--- config.mk ---
export PLATFORM = asap7
export DESIGN_NAME = kbd_scan_ctrl
export DESIGN_NICKNAME = d
export VERILOG_FILES = /design/src/rtl/kbd_pkg.sv /design/src/rtl/kbd_hex7seg.sv /design/src/rtl/kbd_scan_ctrl.sv
export SDC_FILE = /design/constraint.sdc
export NUM_CORES = 1
export LEC_CHECK = 0
export BUFFER_PORTS_ARGS = -buffer_cell BUFx2_ASAP7_75t_R
export CELL_PAD_IN_SITES_DETAIL_PLACEMENT = 0
export CELL_PAD_IN_SITES_GLOBAL_PLACEMENT = 1
export CORE_MARGIN = 0.75
export CORE_UTILIZATION = 45
export CORNER = TC
export DETAILED_ROUTE_END_ITERATION = 10
export PLACE_DENSITY = 0.95
export SLEW_MARGIN = 5
export SYNTH_ARGS = -nofsm -noshare
export SYNTH_HDL_FRONTEND = slang
export SYNTH_HIERARCHICAL = 1
export SYNTH_MINIMUM_KEEP_SIZE = 0
export SYNTH_SLANG_ARGS = --single-unit
--- constraint.sdc ---
# times in ps, capacitances in fF
create_clock -name clk -period 361 [get_ports clk]
set_input_delay 0 -clock clk [delete_from_list [all_inputs] [get_ports clk]]
set_output_delay 0 -clock clk [all_outputs]
set_load 5 [all_outputs]
--- src/rtl/kbd_pkg.sv ---
`default_nettype none
// +----------------------------------------------------------------------+
// | kbd_pkg : shared constants, parser encoding and scancode->ASCII LUT   |
// | Revision: 1.0                                                         |
// +----------------------------------------------------------------------+
package kbd_pkg;

  localparam logic [1:0] S_IDLE    = 2'd0;
  localparam logic [1:0] S_EXT     = 2'd1;
  localparam logic [1:0] S_BRK     = 2'd2;
  localparam logic [1:0] S_EXT_BRK = 2'd3;

  localparam logic [7:0] SC_EXT    = 8'hE0;
  localparam logic [7:0] SC_BRK    = 8'hF0;
  localparam logic [7:0] SC_LSHIFT = 8'h12;
  localparam logic [7:0] SC_RSHIFT = 8'h59;

  localparam logic [6:0] BLANK     = 7'h7F;

  // Set-2 scancodes of letters, digits and space; everything else is 00.
  function automatic logic [7:0] sc_to_ascii(input logic [7:0] sc);
    logic [7:0] a;
    case (sc)
      8'h1C: a = 8'h61;  8'h32: a = 8'h62;  8'h21: a = 8'h63;  8'h23: a = 8'h64;
      8'h24: a = 8'h65;  8'h2B: a = 8'h66;  8'h34: a = 8'h67;  8'h33: a = 8'h68;
      8'h43: a = 8'h69;  8'h3B: a = 8'h6A;  8'h42: a = 8'h6B;  8'h4B: a = 8'h6C;
      8'h3A: a = 8'h6D;  8'h31: a = 8'h6E;  8'h44: a = 8'h6F;  8'h4D: a = 8'h70;
      8'h15: a = 8'h71;  8'h2D: a = 8'h72;  8'h1B: a = 8'h73;  8'h2C: a = 8'h74;
      8'h3C: a = 8'h75;  8'h2A: a = 8'h76;  8'h1D: a = 8'h77;  8'h22: a = 8'h78;
      8'h35: a = 8'h79;  8'h1A: a = 8'h7A;
      8'h45: a = 8'h30;  8'h16: a = 8'h31;  8'h1E: a = 8'h32;  8'h26: a = 8'h33;
      8'h25: a = 8'h34;  8'h2E: a = 8'h35;  8'h36: a = 8'h36;  8'h3D: a = 8'h37;
      8'h3E: a = 8'h38;  8'h46: a = 8'h39;
      8'h29: a = 8'h20;
      default: a = 8'h00;
    endcase
    return a;
  endfunction

  function automatic logic is_lower(input logic [7:0] a);
    return (a >= 8'h61) && (a <= 8'h7A);
  endfunction

endpackage
`default_nettype wire

--- src/rtl/kbd_hex7seg.sv ---
`default_nettype none
// +----------------------------------------------------------------------+
// | kbd_hex7seg : 4-bit nibble to active-low {g,f,e,d,c,b,a} segments     |
// | Revision: 1.0                                                         |
// +----------------------------------------------------------------------+
module kbd_hex7seg (
  input  logic [3:0] nibble,
  output logic [6:0] seg
);

  always_comb begin
    case (nibble)
      4'h0: seg = 7'h40;
      4'h1: seg = 7'h79;
      4'h2: seg = 7'h24;
      4'h3: seg = 7'h30;
      4'h4: seg = 7'h19;
      4'h5: seg = 7'h12;
      4'h6: seg = 7'h02;
      4'h7: seg = 7'h78;
      4'h8: seg = 7'h00;
      4'h9: seg = 7'h10;
      4'hA: seg = 7'h08;
      4'hB: seg = 7'h03;
      4'hC: seg = 7'h46;
      4'hD: seg = 7'h21;
      4'hE: seg = 7'h06;
      default: seg = 7'h0E;
    endcase
  end

endmodule
`default_nettype wire

--- src/rtl/kbd_scan_ctrl.sv ---
`default_nettype none
// +----------------------------------------------------------------------+
// | kbd_scan_ctrl : PS/2 scancode parser, held-key tracker, 6-digit HEX   |
// | Optional macro KBD_SHIFT_EN: shift keys select uppercase letters.     |
// | Revision: 1.0                                                         |
// +----------------------------------------------------------------------+
module kbd_scan_ctrl #(
  parameter int         CNT_W = 8,
  parameter logic [6:0] BLANK = 7'h7F
) (
  input  logic             clk,
  input  logic             rst,
  input  logic [7:0]       ps2_data,
  input  logic             ps2_valid,
  output logic             ps2_ready,
  output logic [7:0]       key_code,
  output logic [7:0]       key_ascii,
  output logic             key_ext,
  output logic             key_active,
  output logic [CNT_W-1:0] press_cnt,
  output logic [6:0]       hex0,
  output logic [6:0]       hex1,
  output logic [6:0]       hex2,
  output logic [6:0]       hex3,
  output logic [6:0]       hex4,
  output logic [6:0]       hex5
);

  import kbd_pkg::*;

  logic [1:0]       r_state;
  logic [7:0]       r_byte;
  logic             r_rdy;
  logic             r_dec;
  logic [7:0]       r_key_code;
  logic [7:0]       r_key_ascii;
  logic             r_key_ext;
  logic             r_key_active;
  logic [CNT_W-1:0] r_press_cnt;

  logic [1:0]       w_state_nxt;
  logic             w_make;
  logic             w_brk;
  logic             w_ext;
  logic             w_match;
  logic             w_shift_code;
  logic [7:0]       w_ascii;
  logic [7:0]       w_cnt8;
  logic [23:0]      w_nibs;
  logic [6:0]       w_seg [6];

  always_comb begin
    w_state_nxt = r_state;
    w_make      = 1'b0;
    w_brk       = 1'b0;
    w_ext       = 1'b0;
    case (r_state)
      S_IDLE: begin
        if (r_byte == SC_EXT)      w_state_nxt = S_EXT;
        else if (r_byte == SC_BRK) w_state_nxt = S_BRK;
        else                       w_make      = 1'b1;
      end
      S_EXT: begin
        if (r_byte == SC_BRK) begin
          w_state_nxt = S_EXT_BRK;
        end else if (r_byte != SC_EXT) begin
          w_make      = 1'b1;
          w_ext       = 1'b1;
          w_state_nxt = S_IDLE;
        end
      end
      S_BRK, S_EXT_BRK: begin
        // Stray prefixes inside a break sequence are swallowed.
        if ((r_byte != SC_EXT) && (r_byte != SC_BRK)) begin
          w_brk       = 1'b1;
          w_ext       = (r_state == S_EXT_BRK);
          w_state_nxt = S_IDLE;
        end
      end
      default: w_state_nxt = S_IDLE;
    endcase
  end

  assign w_match = r_key_active && ({w_ext, r_byte} == {r_key_ext, r_key_code});

`ifdef KBD_SHIFT_EN
  logic r_shift;

  assign w_shift_code = (r_byte == SC_LSHIFT) || (r_byte == SC_RSHIFT);

  always_ff @(posedge clk or negedge rst) begin
    if (!rst) begin
      r_shift <= 1'b0;
    end else if (r_dec && w_shift_code) begin
      if (w_make)     r_shift <= 1'b1;
      else if (w_brk) r_shift <= 1'b0;
    end
  end

  always_comb begin
    w_ascii = w_ext ? 8'h00 : sc_to_ascii(r_byte);
    if (r_shift && is_lower(w_ascii)) w_ascii = w_ascii - 8'h20;
  end
`else
  assign w_shift_code = 1'b0;
  assign w_ascii      = w_ext ? 8'h00 : sc_to_ascii(r_byte);
`endif

  // One byte is accepted, then one decode cycle with ready low.
  always_ff @(posedge clk or negedge rst) begin
    if (!rst) begin
      r_state      <= S_IDLE;
      r_byte       <= 8'h00;
      r_rdy        <= 1'b0;
      r_dec        <= 1'b0;
      r_key_code   <= 8'h00;
      r_key_ascii  <= 8'h00;
      r_key_ext    <= 1'b0;
      r_key_active <= 1'b0;
      r_press_cnt  <= '0;
    end else if (r_dec) begin
      r_dec   <= 1'b0;
      r_rdy   <= 1'b1;
      r_state <= w_state_nxt;
      if (w_make && !w_shift_code && !w_match) begin
        r_key_code   <= r_byte;
        r_key_ext    <= w_ext;
        r_key_ascii  <= w_ascii;
        r_key_active <= 1'b1;
        r_press_cnt  <= r_press_cnt + CNT_W'(1);
      end
      if (w_brk && !w_shift_code && w_match) begin
        r_key_active <= 1'b0;
      end
    end else if (ps2_valid && r_rdy) begin
      r_byte <= ps2_data;
      r_rdy  <= 1'b0;
      r_dec  <= 1'b1;
    end else begin
      r_rdy <= 1'b1;
    end
  end

  generate
    if (CNT_W >= 8) begin : g_cnt_wide
      assign w_cnt8 = r_press_cnt[7:0];
    end else begin : g_cnt_narrow
      assign w_cnt8 = {{(8 - CNT_W){1'b0}}, r_press_cnt};
    end
  endgenerate

  assign w_nibs = {w_cnt8, r_key_ascii, r_key_code};

  generate
    for (genvar i = 0; i < 6; i++) begin : g_hex
      kbd_hex7seg u_seg (
        .nibble (w_nibs[4*i +: 4]),
        .seg    (w_seg[i])
      );
    end
  endgenerate

  assign ps2_ready  = r_rdy;
  assign key_code   = r_key_code;
  assign key_ascii  = r_key_ascii;
  assign key_ext    = r_key_ext;
  assign key_active = r_key_active;
  assign press_cnt  = r_press_cnt;

  assign hex0 = r_key_active ? w_seg[0] : BLANK;
  assign hex1 = r_key_active ? w_seg[1] : BLANK;
  assign hex2 = r_key_active ? w_seg[2] : BLANK;
  assign hex3 = r_key_active ? w_seg[3] : BLANK;
  assign hex4 = w_seg[4];
  assign hex5 = w_seg[5];

endmodule
`default_nettype wire

Word level (Yosys, flattened, before mapping)
Memories as Yosys holds them, arrays and structs flattened.
Index checks and enable logic that the tools add are counted.

storage, ports and cells
  register bits after elaboration = 38
  latch bits = 0
  bits in writable memories = 0
  ROM bits = 1,568
  input port bits = 11
  output and inout bits = 69
  logic and storage cells = 69
  memories kept = 7

memories
  memory            words  bits a word  read ports  clocked after memory_dff  wr ports  RTL line           text
  (name not given)  128    7            1           0                         0         kbd_pkg.sv:23      case (sc)
  (name not given)  16     7            1           0                         0         kbd_hex7seg.sv:12  case (nibble)
  (name not given)  16     7            1           0                         0         kbd_hex7seg.sv:12
  (name not given)  16     7            1           0                         0         kbd_hex7seg.sv:12
  (name not given)  16     7            1           0                         0         kbd_hex7seg.sv:12
  (name not given)  16     7            1           0                         0         kbd_hex7seg.sv:12
  +1 memories       -      -            -           -                         -         -

operators by class
  add/sub/neg operators = 1
  $mul = 0
  divide/modulo/power cells = 0
  $lt $le $gt $ge = 0
  equal/unequal tests = 11
  shift-type cells = 0
  muxes and demuxes = 27
  bitwise operators = 1
  reductions and logical operators = 13

operators by type and width
  operator                                                         number
  7-bit two-way mux                                                4
  8-bit == test, second input constant                             2
  8-bit two-way mux                                                2
  8-bit inequality test, second input constant                     2
  1-bit two-way mux                                                13
  2-bit two-way mux                                                5
  9-bit == test                                                    1
  8-bit by 1-bit adder with 8-bit output, second input constant    1
  3-bit inequality test, second input constant                     2
  2-bit case mux with 3 select lines                               1
  2-bit AND reduction                                              3
  1-bit logical AND                                                5
  2-bit == test, second input constant                             2
  1-bit case mux with 2 select lines                               2
  4-bit AND reduction                                              1
  2-bit by 1-bit == test with 1-bit output, second input constant  1
  2-bit zero test                                                  1
  2-bit inequality test, second input constant                     1
  2-bit nonzero test                                               1
  2-bit OR reduction                                               1
  1-bit zero test                                                  1
  1-bit inverter                                                   1

Depth between registers and ports, before layout
Gate-level depths: netlist (run 1).

  depth after elaboration = 10
  depth in mapped cells = 8
  depth with buffers taken out = 6

By module
Netlist (run 1), hierarchy kept.

modules (own cells, without submodules)
  module                             times used  cells an instance  area each (µm²)
  kbd_scan_ctrl                      1           307                39.658
  kbd_hex7seg at g_hex[0].u_seg ...  5           32                 3.149
  kbd_hex7seg at g_hex[5].u_seg      1           36                 3.470

Least setup slack after synthesis (run 1)
No wires, ideal clock.

  path type = reg-to-reg
  start = register r_byte[3]
  end = register r_press_cnt[7], in the netlist press_cnt[7]
  arrival time = 273.9 ps
  required time = 334.9 ps
  setup slack = 61.0 ps
  cell stages (with the launch flop) = 7
  clock period less this slack = 300.0 ps
  path through = DFFASRHQNx1 XNOR2x2 AND4x1 AND5x1 AND3x1 OR5x1 XNOR2x1

on the way
  longest elaborated chain between the ends = 9
  elaborated cells on any way between the ends = 17
  those cells by class = eq/ne (5); mux (7); reduce/logical (5)

ends and longest elaborated chain
  what                                                           RTL line                                  text
  start, declared                                                kbd_scan_ctrl.sv:32                       logic [7:0] r_byte;
  start signal, assigned                                         kbd_scan_ctrl.sv:136                      r_byte <= ps2_data;
  8-bit inequality test (on tied branches)                       kbd_scan_ctrl.sv:66, kbd_scan_ctrl.sv:74
  1-bit two-way mux / 1-bit logical AND (equally long branches)  kbd_scan_ctrl.sv:66, kbd_scan_ctrl.sv:74
  1-bit two-way mux (on tied branches)                           kbd_scan_ctrl.sv:64, kbd_scan_ctrl.sv:74
  1-bit case mux with 2 select lines                             kbd_scan_ctrl.sv:57                       case (r_state)
  9-bit == test                                                  kbd_scan_ctrl.sv:84                       assign w_match = r_key_active && ({w_ext, r_byte} == {r_key_ext, r_key_code});
  1-bit logical AND                                              kbd_scan_ctrl.sv:84
  1-bit zero test                                                kbd_scan_ctrl.sv:125                      if (w_make && !w_shift_code && !w_match) begin
  1-bit logical AND (*)                                          kbd_scan_ctrl.sv:125
  2-bit AND reduction (no source line) (*)                       -
  end signal, assigned                                           kbd_scan_ctrl.sv:130                      r_press_cnt <= r_press_cnt + CNT_W'(1);
  end, declared                                                  kbd_scan_ctrl.sv:39                       logic [CNT_W-1:0] r_press_cnt;

Mark *: on every way between the ends. The rest lies on a longest branch, timed or not.
A chain may end at the register's enable or synchronous reset.

==> summary.md, run 1 <==
| Metric | Value |
|---|---|
| Status | `finished, violations left` |
| Failing checks | `hold timing` |
| Via count | `4,810` |
| Num rows | `42` |
| Vias in the first global route | `~4.4k` |
| Clk_skew | `3.79 ps` |
| Die area | `167 µm²` |
| Crit path from | `key_code[0]` |
| Hold Vio Cnt, Final | `2` |
| Pint | `666 µW` |
| RD Place Congestion | `0.531` |
| Reg clk slew, reported paths | `21 ps` |
| Grt ovf | `0` |
| Adder-cell area share of the yosys netlist | `1.34%` |
| Port-buffer cells | `between 70 and 80` |
| DR pass1 iterations | `2` |
| Area Growth Syn to Fin | `16.5%` |
| Worst setup SP type | `register` |
| DR WL/cell | `1.62 µm` |
| Final worst path period share | `94.9%` |
| Xor-xnor portion of the synthesized cell area | `roughly 6.7%` |
| Total Neg Setup Slack | `0 ps` |
| Tmin final | `343 ps` |
| Logic gate share of total power | `between 70 and 80%` |
| CTS tree | `built` |
| Post-CTS setup buffer count | `0` |
| DPL Wire Length | `871 µm` |
| Share of cells above drive strength 1 | `between 40% and 50%` |
| Critical path required time | `361 ps` |
| Simple-Gate Fraction of Synth Area | `29.5%` |
| Slew Viols, Final | `0` |
| Finished Cell Area | `68.6 µm²` |
| Final setup violation count | `0` |
| Placement Cell Area | `roughly 66 µm²` |
| IO Pins | `80` |
| Worst slew pin tran | `163 ps` |
| Kind of critical path | `register to primary output` |
| YS warnings | `38` |
| TritonCTS Buffers | `5` |
| Synth Flop Type | `DFFASRHQNx1` |
| R2R Setup Slk | `24 ps` |
| Worst setup endpoint | `hex0[0]` |
| Critical Path AT | `343 ps` |
| Die extent in x | `12.9 µm` |
| Ant. Diodes | `0` |
| Post-synthesis sequential area ratio | `23.8%` |
| Top cells by area, synth | `DFFASRHQNx1 (24%), AO21x1 (8.8%), AND2x2 (7.0%), AND3x1 (5.6%), OR2x2 (4.9%)` |
| Worst Reg-to-Reg Cells | `6` |
| Syn Inst Count | `503` |
| Total number of H-tree levels | `2` |
| Vias per Instance | `6.76` |
| Pin count of the biggest net entering global routing | `38` |
| Nets | `about 640` |
| Count leader, synth | `AO21x1` |
| Share of the synthesized area in the top cell type | `23.8%` |
| Yosys reg bits | `37` |
| CP Capture Type | `primary output` |
| Residual DRC count | `0` |
| Core ar. | `129 µm²` |
| Largest family of logic cells by synthesized area | `simple AND/OR/NAND/NOR gates` |
| Global-route wire length before repair | `1.92 mm` |
| Routed Antenna Nets | `0` |
| Switch Pwr | `651 µW` |
| CP max FO | `12` |
| Compound-cell area share of the yosys netlist | `between 20% and 30%` |
| Switching Share | `49.4%` |
| Fmax | `2920 MHz` |
| Clock sink count | `37` |
| Synth cell count leaders | `AO21x1 (59), AND2x2 (47), INVx1 (47)` |
| Die Y | `between 10 and 15 µm` |
| Power density cells | `19,200 nW/µm²` |
| Total wire length | `between 1 and 1.5 mm` |
| Share of power burned in registers | `15.1%` |
| CTS Root Cell | `BUFx4` |
| Synth unique cells | `41` |
| Total global-route track usage | `8.43%` |
| Reg2Reg Capture Point | `key_code[1]` |
| Syn avg cell area | `0.117 µm²` |
| Syn Std Cell Area | `58.9 µm²` |
| Worst-Skew Late Latency | `roughly 56 ps` |
| Clock network fraction of design power | `5.6%` |
| RSZ-0062 raised after global routing | `false` |
| Drt first-iter violations | `180` |
| Ys async rst share | `100%` |
| Relative max-transition margin | `roughly half` |
| Clk buf depth | `2` |
| R2r startpoint | `r_byte[7]` |
| Max Cap Viol | `0` |
| WHS | `-1.90 ps` |
| Leakage power | `approximately 57 nW` |
| Yosys top cell by area | `DFFASRHQNx1` |
| Max IR drop VDD | `0.00747 V` |
| Starting Density | `between 40 and 50%` |
| Hold crit path type | `input pin to async pin` |
## stage by stage
stage | hold WS (ps) | worst slack (ps) | std cells | total power, mW | util [%]
finish | -1.90 | 18.3 | 712 | 1.32 | 53.1
global route | 5.13 | 7.10 | 712 | 1.37 | 53.1
CTS | 1.84 | 19.0 | 712 | 1.32 | 53.1
detailed placement | 25.3 | 29.7 | 684 | 1.24 | 51.3
global placement | 25.4 | 35.4 | 684 | 1.23 | 51.3
floorplan | -21.2 | 61.0 | 546 | 1.09 | -
## critical path, cell delays in order (launching register included)
cell,delay [ps]
DFFASRHQNx1,75
INVx1,52
INVx1,27
AND2x2,29
AO32x1,30
AO21x2,26
OR2x2,22
BUFx2,27
## power by group through the flow
stage | Combinational, mW | Clock (mW) | Sequential, mW
6_report | 1.04 | 0.0736 | 0.200
5_1_grt | 1.09 | 0.0781 | 0.202
2_1_floorplan | 0.895 | 0 | 0.196
3_3_place_gp | 1.03 | 0 | 0.201
4_1_cts | 1.05 | 0.0738 | 0.199
3_5_place_dp | 1.04 | 0 | 0.203
## worst min path at each step
stage | start | endpoint | slack [ps] | cells after the start
after floorplan | rst | key_active | -21 | 0
after global placement | ps2_data[7] | r_byte[7] | 25 | 2
after detailed placement | ps2_data[7] | r_byte[7] | 25 | 2
after CTS | rst | r_dec | 2 | 3
after global routing | rst | r_dec | 5 | 3
final | rst | r_dec | -2 | 3
## layout by cell type (no fill, tap or decap), drive strengths merged, types with 8 or more instances in the layout
cell type and n:
BUF 118, AO21 68, INV 62, AND2 53
AND3 38, DFFASRHQN 37, TIEHI 37, OR2 33
NOR2 19, OA21 18, AO22 18, XNOR2 17
OR3 16, NAND2 13, AND4 9, AO32 9
OAI21 9, OA211 8, AO221 8, TIELO 8
## cells by family (layout without fill, tap and decap cells)
logic type	Yosys count	count (layout)
buffers and inverters	98	180
AO/OA/AOI/OAI	146	146
other	2	45
AND/OR/NAND/NOR	190	190
adder cells (fa/ha/maj)	6	6
XOR/XNOR	24	24
flip-flops	37	37
## cell type report
class                   instances  area, µm²
fillers                       688       60.6
repair buffers                111       8.33
multi-input cells             366       37.9
tie cells                      45       1.97
flip-flops and latches         37       14.0
clock buffers                   7      0.758
well taps                      84       2.45
inverters                      62       3.16
## registers in the layout, summed over array words and instances, names as in the netlist
register	cells
ps2_ready	1
r_dec	1
key_ascii	7
key_code	8
press_cnt	8
r_byte	8
key_active	1
key_ext	1
r_state	2
## per-layer routing
metal / up-vias / track usage [%] / routed length [µm]
M7: - / 0 / 0
M1: 1914 / - / -
M4: 46 / 2.05 / 103
M3: 275 / 17.0 / 567
M6: 0 / 0 / 0
M5: 0 / 1.56 / 34
M2: 2575 / 20.4 / 452
## timing repair
action | in CTS | in global routing
hold endpoints to repair | 46 | 0
gates resized for setup | 0 | 0
hold buffers | 21 | 0
endpoints found under the setup margin | 0 | 0
Note: power is estimated with default switching activity, not from simulation.
==> inputs of run 2 (changes only) <==
--- a/config.mk
+++ b/config.mk
@@ -13,6 +13,7 @@
 export CORNER = TC
 export DETAILED_ROUTE_END_ITERATION = 10
 export PLACE_DENSITY = 0.95
+export RECOVER_POWER = 50
 export SLEW_MARGIN = 5
 export SYNTH_ARGS = -nofsm -noshare
 export SYNTH_HDL_FRONTEND = slang
==> run 2 against run 1 <==
  * The flow still finishes with violations (hold timing)
  * Clock power is essentially flat
  * Highest routed layer unchanged
  * Routed wire length hardly changed
  * Largest cell class unchanged
  * Flip-flop and latch count is the same
==> summary.md, run 2 (synthesis gave the netlist of run 1 again) <==
| Metric | Value |
|---|---|
| Status | `finished, violations left (unchanged)` |
| Failing checks | `hold timing (unchanged)` |
| CP Capture Type | `primary output (unchanged)` |
| Drt first-iter violations | `180 (unchanged)` |
| R2R Setup Slk | `24 ps (about the same)` |
| Worst Reg-to-Reg Cells | `6 (unchanged)` |
| Commonest non-fill, non-tap cells in the layout | `BUFx2 (104), AO21x1 (59), INVx1 (48) (was BUFx2 (100), AO21x1 (59), INVx1 (47), AND2x2 (47), AND3x1 (38))` |
| Total Neg Setup Slack | `0 ps (unchanged)` |
| Pin count of the biggest net entering global routing | `38 (unchanged)` |
| Area Growth Syn to Fin | `16.4% (was 16.5%)` |
| CTS Root Cell | `BUFx4 (unchanged)` |
| DR pass1 iterations | `2 (unchanged)` |
| Ant. Diodes | `0 (unchanged)` |
| Placed Cells | `684 (unchanged)` |
| Die Y | `12.9 µm (unchanged)` |
| Crit-path cells | `INVx1, INVx1, AND2x2, AO32x1, AO21x2, OR2x2, BUFx2 (unchanged)` |
| Total wire length | `1.16 mm (about the same)` |
| Hold crit path type | `input pin to async pin (unchanged)` |
| M4 Wirelength | `103 µm (unchanged)` |
| Share of cells above drive strength 1 | `46.2% (was 46.3%)` |
| Max IR drop VDD | `0.00746 V (was 0.00747 V)` |
| Via count | `4,807 (was 4,810)` |
| Port-buffer cells | `78 (unchanged)` |
| Kind of critical path | `register to primary output (unchanged)` |
| CTS tree | `built (unchanged)` |
| Max incr delay on CP | `75 ps (about the same)` |
| Clock sink count | `37 (unchanged)` |
| Die extent in x | `12.9 µm (unchanged)` |
| Fill count | `692 (was 688)` |
| Clk_skew | `3.78 ps (was 3.79 ps)` |
| Post-CTS setup buffer count | `0 (unchanged)` |
| Critical path required time | `361 ps (about the same)` |
| Reg clk slew, reported paths | `21 ps (about the same)` |
| Critical Path AT | `343 ps (about the same)` |
| Global-route wire length before repair | `1.92 mm (unchanged)` |
| Clk buf depth | `2 (unchanged)` |
| RD Place Congestion | `0.531 (unchanged)` |
| Num rows | `42 (unchanged)` |
| Final worst path period share | `94.9% (about the same)` |
| Most common cell after layout, fill and taps aside | `BUFx2 (unchanged)` |
| Nets | `639 (unchanged)` |
| Residual DRC count | `0 (unchanged)` |
| Starting Density | `45.6% (unchanged)` |
| DPL Wire Length | `871 µm (unchanged)` |
| Routed wl M3 | `567 µm (unchanged)` |
| CP max FO | `12 (unchanged)` |
| Reg2Reg Capture Point | `key_code[1] (unchanged)` |
| Final setup violation count | `0 (unchanged)` |
| Dpl ws | `29.7 ps (unchanged)` |
| Vias in the first global route | `4,365 (unchanged)` |
| TritonCTS Buffers | `5 (unchanged)` |
| Tmin final | `343 ps (about the same)` |
| Worst setup SP type | `register (unchanged)` |
| Most frequent cell on the critical path | `INVx1 (unchanged)` |
| Vias per Instance | `6.75 (was 6.76)` |
| Final core occ | `53.0% (was 53.1%)` |
| WHS | `-1.88 ps (was -1.90 ps)` |
| Core ar. | `129 µm² (unchanged)` |
| Grt ovf | `0 (unchanged)` |
| R2r startpoint | `r_byte[7] (unchanged)` |
| Relative max-transition margin | `49.0% (about the same)` |
| Total number of H-tree levels | `2 (unchanged)` |
| Final worst setup slack | `18.3 ps (about the same)` |
| Total global-route track usage | `8.43% (unchanged)` |
| Hold Vio Cnt, Final | `2 (unchanged)` |
| Power density cells | `19,200 nW/µm² (about the same)` |
| RSZ-0062 raised after global routing | `false (unchanged)` |
| Post-CTS sizing | `0 (unchanged)` |
| Fmax | `2920 MHz (about the same)` |
| Register area | `14.0 µm² (unchanged)` |
| Worst path slowest cell | `DFFASRHQNx1 (unchanged)` |
| DR WL/cell | `1.63 µm (was 1.62 µm)` |
| Die area | `167 µm² (unchanged)` |
| Leakage power | `56.4 nW (was 56.6 nW)` |
| Max Cap Viol | `0 (unchanged)` |
| Final cell count without fillers | `712 (unchanged)` |
| Routed Antenna Nets | `0 (unchanged)` |
| M2 wire length | `451 µm (was 452 µm)` |
| CP delay by family, top | `buffers and inverters (unchanged)` |
| Multi-input logic area | `37.9 µm² (unchanged)` |
| Cell depth of the worst setup path | `7 (unchanged)` |
| Slew Viols, Final | `0 (unchanged)` |
| # hold bufs at CTS | `21 (unchanged)` |
| IO Pins | `80 (unchanged)` |
| Worst slew pin tran | `163 ps (about the same)` |
| Buf/Inv on CP | `3 (unchanged)` |
| Worst-Skew Late Latency | `56 ps (about the same)` |
[run 2: changes by cell type in the layout (fill, tap and decap cells not counted)]
cell   change
BUFx2      +4
BUFx3      -4
INVx1      +1
INVx2      -1
[run 2: power breakdown]
group          internal (mW)  leakage (nW)  switching, mW
clock                 0.0370         0.904         0.0366
combinational          0.469          49.2          0.574
sequential             0.159          6.25         0.0405
total                  0.665          56.4          0.651
[run 2: cell type report]
class | instances | area share (%)
Multi-Input combinational cell | 366 | 55.3
Sequential cell | 37 | 20.5
Timing Repair Buffer | 111 | 12.1
Inverter | 62 | 4.60
Tap cell | 84 | 3.58
Tie cell | 45 | 2.87
Clock buffer | 7 | 1.11
[run 2: worst max path at each step]
stage | to | slack [ps] | startpoint
2_1_floorplan | press_cnt[7] | 61 | r_byte[3]
3_3_place_gp | key_code[1] | 35 | r_byte[7]
3_5_place_dp | key_code[1] | 30 | r_byte[7]
4_1_cts | hex1[0] | 19 | key_code[4]
5_1_grt | hex0[0] | 7 | key_code[0]
6_report | hex0[0] | 18 | key_code[0]
[run 2: metal layers]
layer  track usage (%)  part of all wire (%)
M7                   0                     0
M6                   0                     0
M5                1.56                   2.9
M4                2.05                   8.9
M3                17.0                    49
M2                20.4                    39
[run 2: worst reg2reg max path, stage delays in order (launching register included)]
cell	delay (ps)
DFFASRHQNx1	85
XNOR2x1	31
AND4x1	32
AND5x1	49
AO31x2	49
BUFx3	45
OA21x2	29
[run 2: per-stage QoR]
stage / total power [mW] / cell area (µm²)
floorplan: 1.09 / 60.8
global placement: 1.23 / 66.3
detailed placement: 1.24 / 66.3
CTS: 1.32 / 68.6
global route: 1.37 / 68.5
finish: 1.32 / 68.5
==> inputs of run 3 (changes only) <==
--- a/config.mk
+++ b/config.mk
@@ -11,8 +11,9 @@
 export CORE_MARGIN = 0.75
 export CORE_UTILIZATION = 45
 export CORNER = TC
+export CTS_BUF_LIST = BUFx8_ASAP7_75t_R BUFx16f_ASAP7_75t_R
 export DETAILED_ROUTE_END_ITERATION = 10
-export PLACE_DENSITY = 0.95
+export PLACE_DENSITY_LB_ADDON = 0.1
 export RECOVER_POWER = 50
 export SLEW_MARGIN = 5
 export SYNTH_ARGS = -nofsm -noshare
==> run 3 against run 2 <==
  * The flow now finishes without violations
  * Critical path depth stayed put
  * Critical endpoint is now hex1[0]
  * Sequential power about the same
  * Clock-buffer cell count is 1 lower
  * Via count down 2.6%
  * Clock skew decreased by 1.6 ps
  * Global-route usage is 0.14 points higher
  * Clock power rose by 39%
  * Non-clock buffer count is 9 lower
  * Worst setup slack improved by 8.4 ps
  * Power rose by 2.0%
  * Die area unchanged
==> summary.md, run 3 (synthesis gave the netlist of run 1 again) <==
| Metric | Value |
|---|---|
| Status | `complete, no violations (was finished, violations left)` |
| Ant. Diodes | `0 (unchanged)` |
| Die extent in x | `12.9 µm (unchanged)` |
| CP max FO | `12 (unchanged)` |
| Hold crit path type | `input pin to register (was input pin to async pin)` |
| Residual DRC count | `0 (unchanged)` |
| CTS Root Cell | `BUFx8 (was BUFx4)` |
| DR WL/cell | `1.65 µm (was 1.63 µm)` |
| DR pass1 iterations | `4 (was 2)` |
| Reg clk slew, reported paths | `15 ps (was 21 ps)` |
| Port-buffer cells | `78 (unchanged)` |
| Most frequent cell on the critical path | `INVx1 (unchanged)` |
| Num rows | `42 (unchanged)` |
| Power density cells | `19,600 nW/µm² (was 19,200 nW/µm²)` |
| Slew Viols, Final | `0 (unchanged)` |
| Clk buf depth | `2 (unchanged)` |
| Max Cap Viol | `0 (unchanged)` |
| M2 usage | `21.5% (was 20.4%)` |
| Via count | `4,684 (was 4,807)` |
| Area Growth Syn to Fin | `16.1% (was 16.4%)` |
| RD Place Congestion | `0.535 (was 0.531)` |
| Leakage power | `56.6 nW (was 56.4 nW)` |
| Max IR drop VDD | `0.00655 V (was 0.00746 V)` |
| Final worst path period share | `92.6% (was 94.9%)` |
| Critical Path AT | `334 ps (was 343 ps)` |
| RSZ-0062 raised after global routing | `false (unchanged)` |
| Worst slew pin tran | `159 ps (was 163 ps)` |
| CP delay by family, top | `buffers and inverters (unchanged)` |
| Worst-Skew Late Latency | `47 ps (was 56 ps)` |
| Tmin final | `334 ps (was 343 ps)` |
| IO Pins | `80 (unchanged)` |
| TritonCTS Buffers | `5 (unchanged)` |
| Critical path required time | `361 ps (about the same)` |
| Total power after layout | `1.34 mW (was 1.32 mW)` |
| GRT M4 Usage | `1.73% (was 2.05%)` |
| Drt first-iter violations | `86 (was 180)` |
| Buf/Inv on CP | `3 (unchanged)` |
| Relative max-transition margin | `50.4% (was 49.0%)` |
| Starting Density | `45.6% (unchanged)` |
| CTS tree | `built (unchanged)` |
| Most common cell after layout, fill and taps aside | `BUFx2 (unchanged)` |
| Final worst setup slack | `26.7 ps (was 18.3 ps)` |
| Pin count of the biggest net entering global routing | `38 (unchanged)` |
| Fmax | `2990 MHz (was 2920 MHz)` |
| Dpl ws | `29.9 ps (was 29.7 ps)` |
| Clk_skew | `2.15 ps (was 3.78 ps)` |
| GRT busiest layer | `M2 (unchanged)` |
| CP Capture Type | `primary output (unchanged)` |
| Core ar. | `129 µm² (unchanged)` |
| DPL Wire Length | `889 µm (was 871 µm)` |
| Worst setup SP type | `register (unchanged)` |
| Global-route wire length before repair | `1.94 mm (was 1.92 mm)` |
| Die Y | `12.9 µm (unchanged)` |
| Vias in the first global route | `4,240 (was 4,365)` |
| Total wire length | `1.17 mm (was 1.16 mm)` |
| Final cell count without fillers | `704 (was 712)` |
| Routed Antenna Nets | `0 (unchanged)` |
| Placed Cells | `684 (unchanged)` |
| Nets | `630 (was 639)` |
| Clock sink count | `37 (unchanged)` |
| Hold Vio Cnt, Final | `0 (was 2)` |
| Vias per Instance | `6.65 (was 6.75)` |
| Total global-route track usage | `8.58% (was 8.43%)` |
| Worst path slowest cell | `DFFASRHQNx1 (unchanged)` |
| Crit-path cells | `INVx1, INVx1, AND2x2, AO32x1, AO21x2, OR2x2, BUFx2 (unchanged)` |
| Grt ovf | `0 (unchanged)` |
| Total number of H-tree levels | `2 (unchanged)` |
| Share of cells above drive strength 1 | `45.5% (was 46.2%)` |
| Total Neg Setup Slack | `0 ps (unchanged)` |
| Die area | `167 µm² (unchanged)` |
| Kind of critical path | `register to primary output (unchanged)` |
| Max incr delay on CP | `73 ps (was 75 ps)` |
| Final setup violation count | `0 (unchanged)` |
| Post-CTS sizing | `0 (unchanged)` |
| Commonest non-fill, non-tap cells in the layout | `BUFx2 (90), AO21x1 (59), INVx1 (48) (was BUFx2 (104), AO21x1 (59), INVx1 (48))` |
| M3 GRT Util | `16.6% (was 17.0%)` |
==> run 3: cell count changes in the layout (fill, tap and decap cells not counted) <==
| cell | before | now |
|---|---|---|
| INVx3 | 0 | 1 |
| BUFx2 | 104 | 90 |
| BUFx3 | 7 | 11 |
| BUFx4 | 5 | 0 |
| BUFx8 | 1 | 6 |
| INVx4 | 6 | 7 |
==> run 3: worst paths after layout <==
path | startpoint | to | slack, ps | cells after the start
setup / recovery | key_code[4] | hex1[0] | 27 | 7
hold / removal | ps2_valid | r_dec | 4 | 3
setup reg to reg | r_byte[7] | key_code[5] | 29 | 6
hold reg to reg | key_ext | key_ext | 71 | 1
max in group asynchronous | rst | r_byte[0] | 318 | 3
min in group asynchronous | rst | press_cnt[4] | 10 | 3
==> run 3: what timing repair did <==
item	CTS	global route
hold buffers	12	0
hold endpoints to repair	46	0
setup buffers	0	0
==> run 3: area by class of cell <==
| cell class | count | area (µm²) |
|---|---|---|
| tie | 45 | 1.97 |
| timing repair buffer | 102 | 7.67 |
| multi-input combinational | 366 | 37.9 |
| sequential | 37 | 14.0 |
| inverter | 62 | 3.15 |
| fill | 725 | 60.8 |
| clock buffer | 6 | 1.05 |
| clock inverter | 2 | 0.160 |
| tap | 84 | 2.45 |
==> run 3: worst reg2reg max path, stage by stage (launching register included) <==
cell         delay [ps]
DFFASRHQNx1          83
XNOR2x1              31
AND4x1               32
AND5x1               49
AO31x2               47
BUFx3                44
OA21x2               29
==> run 3: power breakdown <==
| group | total (mW) | internal, mW | leakage [nW] | switching, mW |
|---|---|---|---|---|
| Sequential | 0.200 | 0.160 | 6.25 | 0.0400 |
| Combinational | 1.04 | 0.468 | 48.8 | 0.573 |
| Clock | 0.102 | 0.0588 | 1.61 | 0.0433 |
| Total | 1.34 | 0.686 | 56.6 | 0.656 |
==> run 3: per-layer routing <==
metal  routed length (µm)  share of wire [%]  vias to the layer above
M5                     32                2.7                        0
M4                     99                8.5                       43
M6                      0                  0                        0
M3                    543                 47                      240
M7                      0                  0                        -
M1                      -                  -                     1897
M2                    490                 42                     2504
==> run 3: stage by stage <==
stage	utilization [%]	cell area (µm²)	hold WS (ps)
floorplan	-	60.8	-21.2
global placement	51.3	66.3	25.8
detailed placement	51.3	66.3	24.9
CTS	52.9	68.4	4.43
global route	52.9	68.4	4.36
finish	52.9	68.4	4.22
